`src/rtl/data_memory_pkg.sv`:
```
// data_memory_pkg: shared FSM state encoding and default sizing for the data memory initiator
package data_memory_pkg;
  typedef enum logic [1:0] {IDLE, ISSUE, WAIT, RESP} state_e;
  localparam int ADDR_WIDTH = 16;
  localparam int DATA_WIDTH = 16;
  localparam int MEM_READ_LATENCY = 1;
  localparam int CNT_WIDTH = 3;
endpackage

```
`src/rtl/data_memory_initiator.sv`:
```
// data_memory_initiator: load/store initiator for one synchronous data memory port; core request/response handshakes in, mem_* port out, busy when not IDLE
module data_memory_initiator #(
  parameter int ADDR_WIDTH = data_memory_pkg::ADDR_WIDTH,
  parameter int DATA_WIDTH = data_memory_pkg::DATA_WIDTH,
  parameter int READ_LATENCY = data_memory_pkg::MEM_READ_LATENCY
) (
  input  logic                  clock,
  input  logic                  reset,
  input  logic                  req_valid,
  output logic                  req_ready,
  input  logic                  req_write,
  input  logic [ADDR_WIDTH-1:0] req_address,
  input  logic [DATA_WIDTH-1:0] req_wdata,
  output logic                  resp_valid,
  input  logic                  resp_ready,
  output logic [DATA_WIDTH-1:0] resp_rdata,
  output logic                  resp_write,
  output logic [ADDR_WIDTH-1:0] mem_address,
  output logic [DATA_WIDTH-1:0] mem_write_data,
  output logic                  mem_write_enable,
  input  logic [DATA_WIDTH-1:0] mem_read_data,
  output logic                  busy
);
  import data_memory_pkg::*;
  if (READ_LATENCY < 1 || READ_LATENCY > 7) begin : g_bad_latency
    $error("READ_LATENCY must be in 1..7");
  end
  localparam logic [CNT_WIDTH-1:0] LAST = CNT_WIDTH'(READ_LATENCY - 1);
  state_e state_q, state_d;
  logic [ADDR_WIDTH-1:0] addr_q, addr_d;
  logic [DATA_WIDTH-1:0] wdata_q, wdata_d, rdata_q, rdata_d;
  logic write_q, write_d, rwrite_q, rwrite_d;
  logic [CNT_WIDTH-1:0] cnt_q, cnt_d;
  logic accept;
  // gated by reset so every output reads 0 while reset is held
  assign req_ready = ~reset & (state_q == IDLE | (state_q == RESP & resp_ready));
  assign accept = req_valid & req_ready;
  assign resp_valid = state_q == RESP;
  assign resp_rdata = rdata_q;
  assign resp_write = rwrite_q;
  assign mem_address = addr_q;
  assign mem_write_data = wdata_q;
  assign mem_write_enable = state_q == ISSUE & write_q;
  assign busy = state_q != IDLE;
  always_comb begin
    state_d = state_q;
    addr_d = accept ? req_address : addr_q;
    wdata_d = accept ? req_wdata : wdata_q;
    write_d = accept ? req_write : write_q;
    rdata_d = rdata_q;
    rwrite_d = rwrite_q;
    cnt_d = cnt_q;
    case (state_q)
      IDLE: state_d = accept ? ISSUE : IDLE;
      ISSUE: begin
        state_d = WAIT;
        cnt_d = '0;
      end
      WAIT: begin
        cnt_d = cnt_q + 1'b1;
        if (cnt_q == LAST) begin
          state_d = RESP;
          rdata_d = mem_read_data;
          rwrite_d = write_q;
        end
      end
      RESP: state_d = accept ? ISSUE : resp_ready ? IDLE : RESP;
      default: state_d = IDLE;
    endcase
  end
  always_ff @(posedge clock or posedge reset) begin
    if (reset) begin
      state_q <= IDLE;
      addr_q <= '0;
      wdata_q <= '0;
      write_q <= 1'b0;
      rdata_q <= '0;
      rwrite_q <= 1'b0;
      cnt_q <= '0;
    end else begin
      state_q <= state_d;
      addr_q <= addr_d;
      wdata_q <= wdata_d;
      write_q <= write_d;
      rdata_q <= rdata_d;
      rwrite_q <= rwrite_d;
      cnt_q <= cnt_d;
    end
  end
endmodule

```
`config.mk`:
```
export PLATFORM = ihp-sg13g2
export DESIGN_NAME = data_memory_initiator
export DESIGN_NICKNAME = d
export VERILOG_FILES = /design/src/rtl/data_memory_pkg.sv /design/src/rtl/data_memory_initiator.sv
export SDC_FILE = /design/constraint.sdc
export NUM_CORES = 1
export LEC_CHECK = 0
export ABC_CLOCK_PERIOD_IN_PS = 1700
export BUFFER_PORTS_ARGS = -buffer_cell sg13g2_buf_2
export CORE_ASPECT_RATIO = 1.5
export CORE_MARGIN = 20
export CORE_UTILIZATION = 49
export CTS_CLUSTER_DIAMETER = 100
export CTS_CLUSTER_SIZE = 8
export DETAILED_ROUTE_END_ITERATION = 10
export PLACE_DENSITY = 0.78
export REMOVE_ABC_BUFFERS = 1
export SYNTH_ARGS = -nofsm -noshare
export SYNTH_HDL_FRONTEND = slang
export SYNTH_SLANG_ARGS = --single-unit
```
`constraint.sdc`:
```
create_clock -name clock -period 1.7 [get_ports clock]
set_input_delay 0.425 -clock clock [delete_from_list [all_inputs] [get_ports clock]]
set_output_delay 0.425 -clock clock [all_outputs]
set_load 0.05 [all_outputs]
```
==> results.yml, run 1 <==
timing:
  fmax_mhz: 651
  worst_pin_slew_ps: 251
  skew_ps: 4.89
  relSlewSlack_pct: 90.0
  tns_ps: 0
  finalCritPeriodShare_pct: 90.4
  drv_slew: 0
  hold_viol: 0
  fanout_violations: 0
  rsz0062_at_grt: "false"
  setup_viol: 0
  fin_crit_ps: 1540
worst_setup_path:
  worstSetupStartpointType: "flip-flop"
  cp-end-kind: "primary output"
  critical_path_required_ps: 1270
  crit_chain: "buf_1 > and2_1 > a21oi_1 > nor2_1 > buf_2"
  worst-path-max-fanout: 6
  arrival_ps: 1110
  slowest_stage: "dfrbpq_1"
  critical-path-max-stage-delay_ps: 250
  path_class: "reg -> out"
finish:
  nets: 381
  antenna_cells: 0
  fillCellCount: 435
  ff_latch_area_mm2: 0.00269
  post-route-cell-area_mm2: 0.00558
  final_cells: 327
  multiInputGateArea_mm2: 0.00156
  syn2layout_area_growth_pct: 24.9
  drive_gt1_share_pct: 38.2
floorplanning:
  tap_cells: 0
  die_area_mm2: 0.0185
  rows: 30
  io_pins: 106
  start_util_pct: 50.7
  core_area_mm2: 0.00882
  die_y_um: 157
  die_x_um: 118
drt:
  vias_per_cell: 6.05
  first_pass_iters: 4
  routedWlPerCell_um: 28.6
  dr_wl_metal4_um: 215
  drc: 0
  drtAntennaViolNets: 0
  wl_um: 9370
  metal2Wirelength_um: 5330
  via_count: 1978
  dr_wl_metal3_um: 3820
  drtIter0Drc: 68
place:
  gp_congestion: 0.536
  place_hpwl_um: 7690
  dp.cells: 317
  place_area_mm2: 0.00545
  numPortBuffers: 105
grt:
  grt_pass1_wl_um: 14100
  antenna_found_initial: 0
  globalRouteTotalUtil_pct: 7.14
  grt_pass1_vias: 2080
  grt_max_degree: 9
  grt-ovfl-total: 0
synth:
  yosys-top-cells-count: "dfrbpq_1, mux2_1, nand3_1, nand4_1, o21ai_1"
  ys_seq_area_share_pct: 60.3
  yosys.cell_types.count: 26
  synth_most_common_cell: "dfrbpq_1"
  synthTopCellsByArea: "dfrbpq_1, mux2_1, nand4_1"
  ys_seq_elements: 55
  syn_area_mm2: 0.00447
  synth_top_cell_by_area: "dfrbpq_1"
  syn_avg_cell_area_um2: 22.4
  ys.flop_type: "dfrbpq_1"
  synth_top_area_share_pct: 60.3
  yosysWarnings: 1
  syn_inst: 200
cts:
  clk_pin_slew_ps: 50
  clk_latency_ps: 240
  cts_max_level: 3
  cts_root_buffer: "buf_4"
  cts_tree: "built"
  cts-buffers-inserted: 9
  cts-hold-fix-buffers: 0
  cts.sinks: 55
  cts_resized: 0
  cts_setup_buffers: 0
  clockBufferDepth: 2
power_and_ir_drop:
  total_power_mw: 5.78
  ir_drop_v: 0.00665
  power_density_mw_per_mm2: 1040
  p_leak_nw: 239
hold_path:
  hold_class: "reg -> reg"
run_status:
  status: "finished clean"
run:
  maxCapViolCount: 0
power breakdown:
| group | total [mW] | switching [mW] | internal, mW |
|---|---|---|---|
| sequential | 2.88 | 0.250 | 2.63 |
| clock | 0.457 | 0.260 | 0.197 |
| combinational | 2.45 | 1.59 | 0.861 |
critical path, delay by kind of cell (launching register included):
family / cells / cell delay, ps
AND/OR/NAND/NOR: 2 / 230
buffers and inverters: 2 / 300
flip-flops: 1 / 250
AO/OA/AOI/OAI: 1 / 100
logic make-up (layout without fill, tap and decap cells):
logic type,after synthesis,after routing,synth area share [%]
and+or+nand+nor,64,64,14.0
DFF,55,55,60.3
muxes,39,39,15.8
AOI/OAI and AO/OA,21,21,4.63
buffers and inverters,20,147,4.91
xor gates and xnor gates,1,1,0.325
cells in the final DEF (no fill, tap or decap), drive strengths merged:
cell type and n:
nor2 4, mux2 39, nand2b 2, nand2 2, and3 1, a21o 1
and2 3, xor2 1, buf 142, a21oi 4, dfrbpq 55, a22oi 1
nand3b 1, inv 5, or3 1, nand3 23, nand4 22, nor2b 5
a221oi 1, o21ai 14
through the flow:
| step | util (%) | hold WS [ps] | setup WS, ps |
|---|---|---|---|
| global placement | 61.8 | 308 | 312 |
| finish | 63.3 | 321 | 164 |
| detailed placement | 61.8 | 310 | 250 |
| global route | 63.3 | 330 | 77.3 |
| floorplan | - | 298 | 78.9 |
| CTS | 63.3 | 323 | 162 |
final cells by class:
cell class / instances / area share (%)
Clock buffer: 9 / 2.34
Inverter: 4 / 0.422
Clock inverter: 1 / 0.0975
Sequential cell: 55 / 48.2
Timing Repair Buffer: 133 / 21.0
Multi-Input combinational cell: 125 / 27.9
flip-flops by register name (all words and copies together), names as in the netlist:
signal          count
cnt_q               3
mem_write_data     16
resp_write          1
write_q             1
mem_address        16
resp_rdata         16
state_q             2
final timing paths:
path	from	endpoint	slack, ps	depth (start not counted)
worst max-delay path	state_q[1]	req_ready	160	5
worst min-delay path	resp_rdata[6]	resp_rdata[6]	320	1
worst max register to register	state_q[0]	mem_write_data[3]	410	6
worst min register to register	resp_rdata[6]	resp_rdata[6]	320	1
max in group asynchronous	reset	resp_rdata[5]	740	4
min in group asynchronous	reset	write_q	570	2
metal layers:
metal	global-route usage (%)	part of all wire [%]	vias up
Metal5	0	0	-
Metal1	-	-	1031
Metal2	19.9	57	901
Metal3	10.0	41	46
Metal4	0.0526	2.3	0
Power figures use the tool's default switching activity.
==> run 2: changes to the inputs <==
--- a/config.mk
+++ b/config.mk
@@ -5,16 +5,17 @@
 export SDC_FILE = /design/constraint.sdc
 export NUM_CORES = 1
 export LEC_CHECK = 0
-export ABC_CLOCK_PERIOD_IN_PS = 1700
+export ABC_CLOCK_PERIOD_IN_PS = 1800
 export BUFFER_PORTS_ARGS = -buffer_cell sg13g2_buf_2
 export CORE_ASPECT_RATIO = 1.5
 export CORE_MARGIN = 20
-export CORE_UTILIZATION = 49
+export CORE_UTILIZATION = 53
 export CTS_CLUSTER_DIAMETER = 100
 export CTS_CLUSTER_SIZE = 8
 export DETAILED_ROUTE_END_ITERATION = 10
-export PLACE_DENSITY = 0.78
+export PLACE_DENSITY = 0.84
 export REMOVE_ABC_BUFFERS = 1
+export SLEW_MARGIN = 20
 export SYNTH_ARGS = -nofsm -noshare
 export SYNTH_HDL_FRONTEND = slang
 export SYNTH_SLANG_ARGS = --single-unit
==> constraint.sdc (replaced) <==
create_clock -name clock -period 1.8 [get_ports clock]
set_input_delay 0.45 -clock clock [delete_from_list [all_inputs] [get_ports clock]]
set_output_delay 0.45 -clock clock [all_outputs]
set_load 0.05 [all_outputs]
==> run 2 against run 1 <==
Net effect: global-route usage grew 0.36 points; via count shrank 0.10%; register-to-register slack gained 50 ps; sequential power shrank 6%; setup slack gained 52 ps; critical endpoint unchanged.
==> results.yml, run 2 (synthesized netlist as in run 1, its figures left out) <==
run_status:
  status: "finished clean"
cts:
  cts-buffers-inserted: 9
  cts_resized: 0
  cts_setup_buffers: 0
  cts_root_buffer: "buf_4"
  cts_tree: "built"
  clk_latency_ps: 230
  cts.sinks: 55
  clockBufferDepth: 2
  cts-hold-fix-buffers: 0
  cts_max_level: 3
  clk_pin_slew_ps: 50
place:
  gp_congestion: 0.525
  dp.cells: 321
  post-place-ws_ps: 259
  place_area_mm2: 0.00547
  numPortBuffers: 105
  place_hpwl_um: 7900
worst_setup_path:
  worst-path-max-fanout: 7
  reg2reg_depth: 6
  worstSetupStartpointType: "flip-flop"
  rr_endpoint: "mem_write_data[4]"
  path_class: "reg -> out"
  arrival_ps: 1130
  r2r_slack_ps: 460
  reg2reg_from: "state_q[1]"
  critical_path_required_ps: 1350
  cp-end-kind: "primary output"
hold_path:
  holdPathStages: 1
  hold_start: "resp_rdata[14]"
  hold_class: "reg -> reg"
  whs_endpoint: "resp_rdata[14]"
power_and_ir_drop:
  p_sw_mw: 1.98
  swShare_pct: 36.3
  clkPwrFrac_pct: 7.7
  p_int_mw: 3.47
  power_density_mw_per_mm2: 974
  combinationalPowerShare_pct: 42.6
  p_leak_nw: 195
  power_frac_seq_pct: 49.6
  ir_drop_v: 0.0165
timing:
  skew_ps: 4.30
  rsz0062_at_grt: "false"
  drv_slew: 0
  tns_ps: 0
  fmax_mhz: 631
  finalCritPeriodShare_pct: 88.0
  worst_pin_slew_ps: 245
  hold_viol: 0
  setup_viol: 0
  fanout_violations: 0
  worst_slack_ps: 216
  relSlewSlack_pct: 90.2
  fin_crit_ps: 1580
finish:
  fillCellCount: 387
  nets: 385
  drive_gt1_share_pct: 36.0
  antenna_cells: 0
  final_cell_mix: "buf_2, dfrbpq_1, mux2_1"
  final_cells: 331
  final_common_cell: "buf_2"
  syn2layout_area_growth_pct: 25.3
  post-route-cell-area_mm2: 0.00560
floorplanning:
  die_y_um: 152
  core_area_mm2: 0.00816
  die_x_um: 115
  rows: 29
  start_util_pct: 54.8
  die_area_mm2: 0.0175
  tap_cells: 0
  io_pins: 106
grt:
  grt_pass1_wl_um: 14000
  grt-ovfl-total: 0
  antenna_found_initial: 0
  grt_pass1_vias: 2015
  globalRouteTotalUtil_pct: 7.50
  grt_max_degree: 9
drt:
  vias_per_cell: 5.97
  wl_um: 9360
  drtAntennaViolNets: 0
  drc: 0
  via_count: 1976
  first_pass_iters: 4
  drtIter0Drc: 120
  routedWlPerCell_um: 28.3
run:
  maxCapViolCount: 0
-- run 2: cell count changes in the layout (fill, tap and decap cells not counted) --
cell   change
buf_2      -6
buf_1     +10
-- run 2: cell type report --
type,count,area (um2),area share [%]
clock inverters,1,5.44,0.0972
clock buffers,9,131,2.33
inverters,4,23.6,0.421
repair buffers,137,1190,21.3
multi-input cells,125,1560,27.8
flip-flops and latches,55,2690,48.1
-- run 2: metrics by stage --
stage | hold WS [ps] | utilization [%] | power [mW]
after floorplan | 298 | - | 4.33
after global placement | 308 | 67.0 | 5.03
after detailed placement | 309 | 67.0 | 5.08
after CTS | 323 | 68.7 | 5.50
after global routing | 328 | 68.7 | 5.70
final | 319 | 68.7 | 5.46
-- run 2: critical path, stage by stage, from the launching register on --
cell and delay, ps:
dfrbpq_1 220, buf_1 170, and2_1 180, a21oi_1 110, nor2_1 70, buf_2 150
-- run 2: worst max path at each step --
stage | startpoint | to | slack, ps
after global routing | state_q[1] | req_ready | 120
after floorplan | reset | cnt_q[0] | 180
after detailed placement | reset | mem_write_data[4] | 260
after global placement | reset | mem_write_data[9] | 330
final | state_q[1] | req_ready | 220
after CTS | state_q[1] | req_ready | 210
-- run 2: layer usage --
layer | global-route usage (%) | vias up | routed length, um | share of wire [%]
Metal5 | 0 | - | 0 | 0
Metal4 | 0 | 0 | 192 | 2.1
Metal3 | 10.4 | 57 | 3790 | 41
Metal2 | 20.5 | 880 | 5380 | 57
Metal1 | - | 1039 | - | -
-- run 2: power by group through the flow --
| stage | registers [mW] | logic (mW) | clock network, mW |
|---|---|---|---|
| after floorplan | 3.62 | 0.709 | 0 |
| after global placement | 2.72 | 2.30 | 0 |
| after detailed placement | 2.74 | 2.34 | 0 |
| after CTS | 2.72 | 2.35 | 0.432 |
| after global routing | 2.77 | 2.46 | 0.472 |
| final | 2.71 | 2.33 | 0.422 |
==> run 3: changes to the inputs <==
--- a/config.mk
+++ b/config.mk
@@ -10,6 +10,7 @@
 export CORE_ASPECT_RATIO = 1.5
 export CORE_MARGIN = 20
 export CORE_UTILIZATION = 53
+export CTS_BUF_LIST = sg13g2_buf_16
 export CTS_CLUSTER_DIAMETER = 100
 export CTS_CLUSTER_SIZE = 8
 export DETAILED_ROUTE_END_ITERATION = 10
==> run 3 against run 2 <==
Net effect: sequential cell count did not move; sequential power is essentially flat; sequential share of layout area fell by 2.3 points; highest routed layer unchanged.
==> results.yml, run 3 (synthesized netlist as in run 1, its figures left out) <==
hold_path:
  hold_start: "resp_rdata[14]"
  hold_class: "reg -> reg"
  holdPathStages: 1
  whs_endpoint: "resp_rdata[14]"
worst_setup_path:
  cp-end-kind: "primary output"
  critical_path_required_ps: 1350
  rr_endpoint: "mem_write_data[4]"
  worst-path-max-fanout: 7
  worstSetupStartpointType: "flip-flop"
  arrival_ps: 1050
  path_class: "reg -> out"
  reg2reg_depth: 6
  reg2reg_from: "state_q[1]"
  r2r_slack_ps: 460
timing:
  fin_crit_ps: 1500
  worst_pin_slew_ps: 248
  hold_viol: 0
  setup_viol: 0
  tns_ps: 0
  finalCritPeriodShare_pct: 83.2
  fanout_violations: 0
  fmax_mhz: 668
  drv_slew: 0
  rsz0062_at_grt: "false"
  skew_ps: 1.34
  relSlewSlack_pct: 90.1
drt:
  wl_um: 9550
  drtIter0Drc: 114
  via_count: 1974
  routedWlPerCell_um: 28.9
  drtAntennaViolNets: 0
  first_pass_iters: 4
  drc: 0
  vias_per_cell: 5.96
grt:
  grt.busiest_layer: "Metal2"
  grt_pass1_vias: 2002
  metal4_usage_pct: 0
  grt_pass1_wl_um: 14300
  metal2_usage_pct: 20.8
  antenna_found_initial: 0
  grt_use_metal3_pct: 10.6
  globalRouteTotalUtil_pct: 7.62
  grt-ovfl-total: 0
  grt_max_degree: 9
cts:
  cts_resized: 0
  cts_tree: "built"
  cts_max_level: 3
  clk_pin_slew_ps: 20
  cts_setup_buffers: 0
  clockBufferDepth: 2
  cts-hold-fix-buffers: 0
  cts_root_buffer: "buf_16"
  cts.sinks: 55
  cts-buffers-inserted: 9
  clk_latency_ps: 160
run:
  maxCapViolCount: 0
finish:
  final_cell_mix: "buf_2, dfrbpq_1, mux2_1"
  final_common_cell: "buf_2"
  antenna_cells: 0
  fillCellCount: 356
  post-route-util_pct: 72.1
  nets: 385
  syn2layout_area_growth_pct: 31.5
  drive_gt1_share_pct: 36.0
power_and_ir_drop:
  p_sw_mw: 2.07
  total_power_mw: 6.10
  p_leak_nw: 189
  power_frac_seq_pct: 44.7
  swShare_pct: 34.0
  p_int_mw: 4.03
  clkPwrFrac_pct: 17.1
  ir_drop_v: 0.00651
  power_density_mw_per_mm2: 1040
  combinationalPowerShare_pct: 38.2
run_status:
  status: "finished clean"
floorplanning:
  die_y_um: 152
  die_x_um: 115
  io_pins: 106
  rows: 29
  die_area_mm2: 0.0175
  start_util_pct: 54.8
  core_area_mm2: 0.00816
  tap_cells: 0
place:
  gp_congestion: 0.525
  place_hpwl_um: 7900
  numPortBuffers: 105
[run 3: power groups by stage]
stage / Clock, mW / Sequential (mW) / Combinational (mW)
after floorplan: 0 / 3.62 / 0.709
after global placement: 0 / 2.72 / 2.30
after detailed placement: 0 / 2.74 / 2.34
after CTS: 1.06 / 2.73 / 2.35
after global routing: 1.10 / 2.78 / 2.46
final: 1.05 / 2.72 / 2.33
[run 3: worst max path at each step]
stage | from | endpoint | slack [ps]
finish | state_q[1] | req_ready | 300
global route | state_q[1] | req_ready | 220
CTS | state_q[1] | req_ready | 290
detailed placement | reset | mem_write_data[4] | 260
global placement | reset | mem_write_data[9] | 330
floorplan | reset | cnt_q[0] | 180
[run 3: metal layers]
layer,routed length (um),share of wire [%]
Metal4,256,2.7
Metal5,0,0
Metal2,5470,57
Metal3,3830,40
[run 3: per-stage QoR]
stage | setup WS, ps | instances | hold WS [ps] | instance area (um2)
3_5_place_dp | 259 | 321 | 309 | 5470
4_1_cts | 288 | 331 | 316 | 5880
2_1_floorplan | 179 | 184 | 298 | 4270
3_3_place_gp | 328 | 321 | 308 | 5470
6_report | 303 | 331 | 313 | 5880
5_1_grt | 218 | 331 | 321 | 5880
[run 3: critical path, stage by stage, from the launching register on]
cell and delay [ps]:
dfrbpq_1 210, buf_1 170, and2_1 180, a21oi_1 100
nor2_1 70, buf_2 150
[run 3: layout make-up]
type                    instances  area [um2]  area share [%]
flip-flops and latches         55        2690            45.8
multi-input cells             125        1560            26.5
repair buffers                137        1190            20.3
clock buffers                   9         408            6.94
inverters                       4        23.6           0.401
clock inverters                 1        5.44          0.0926
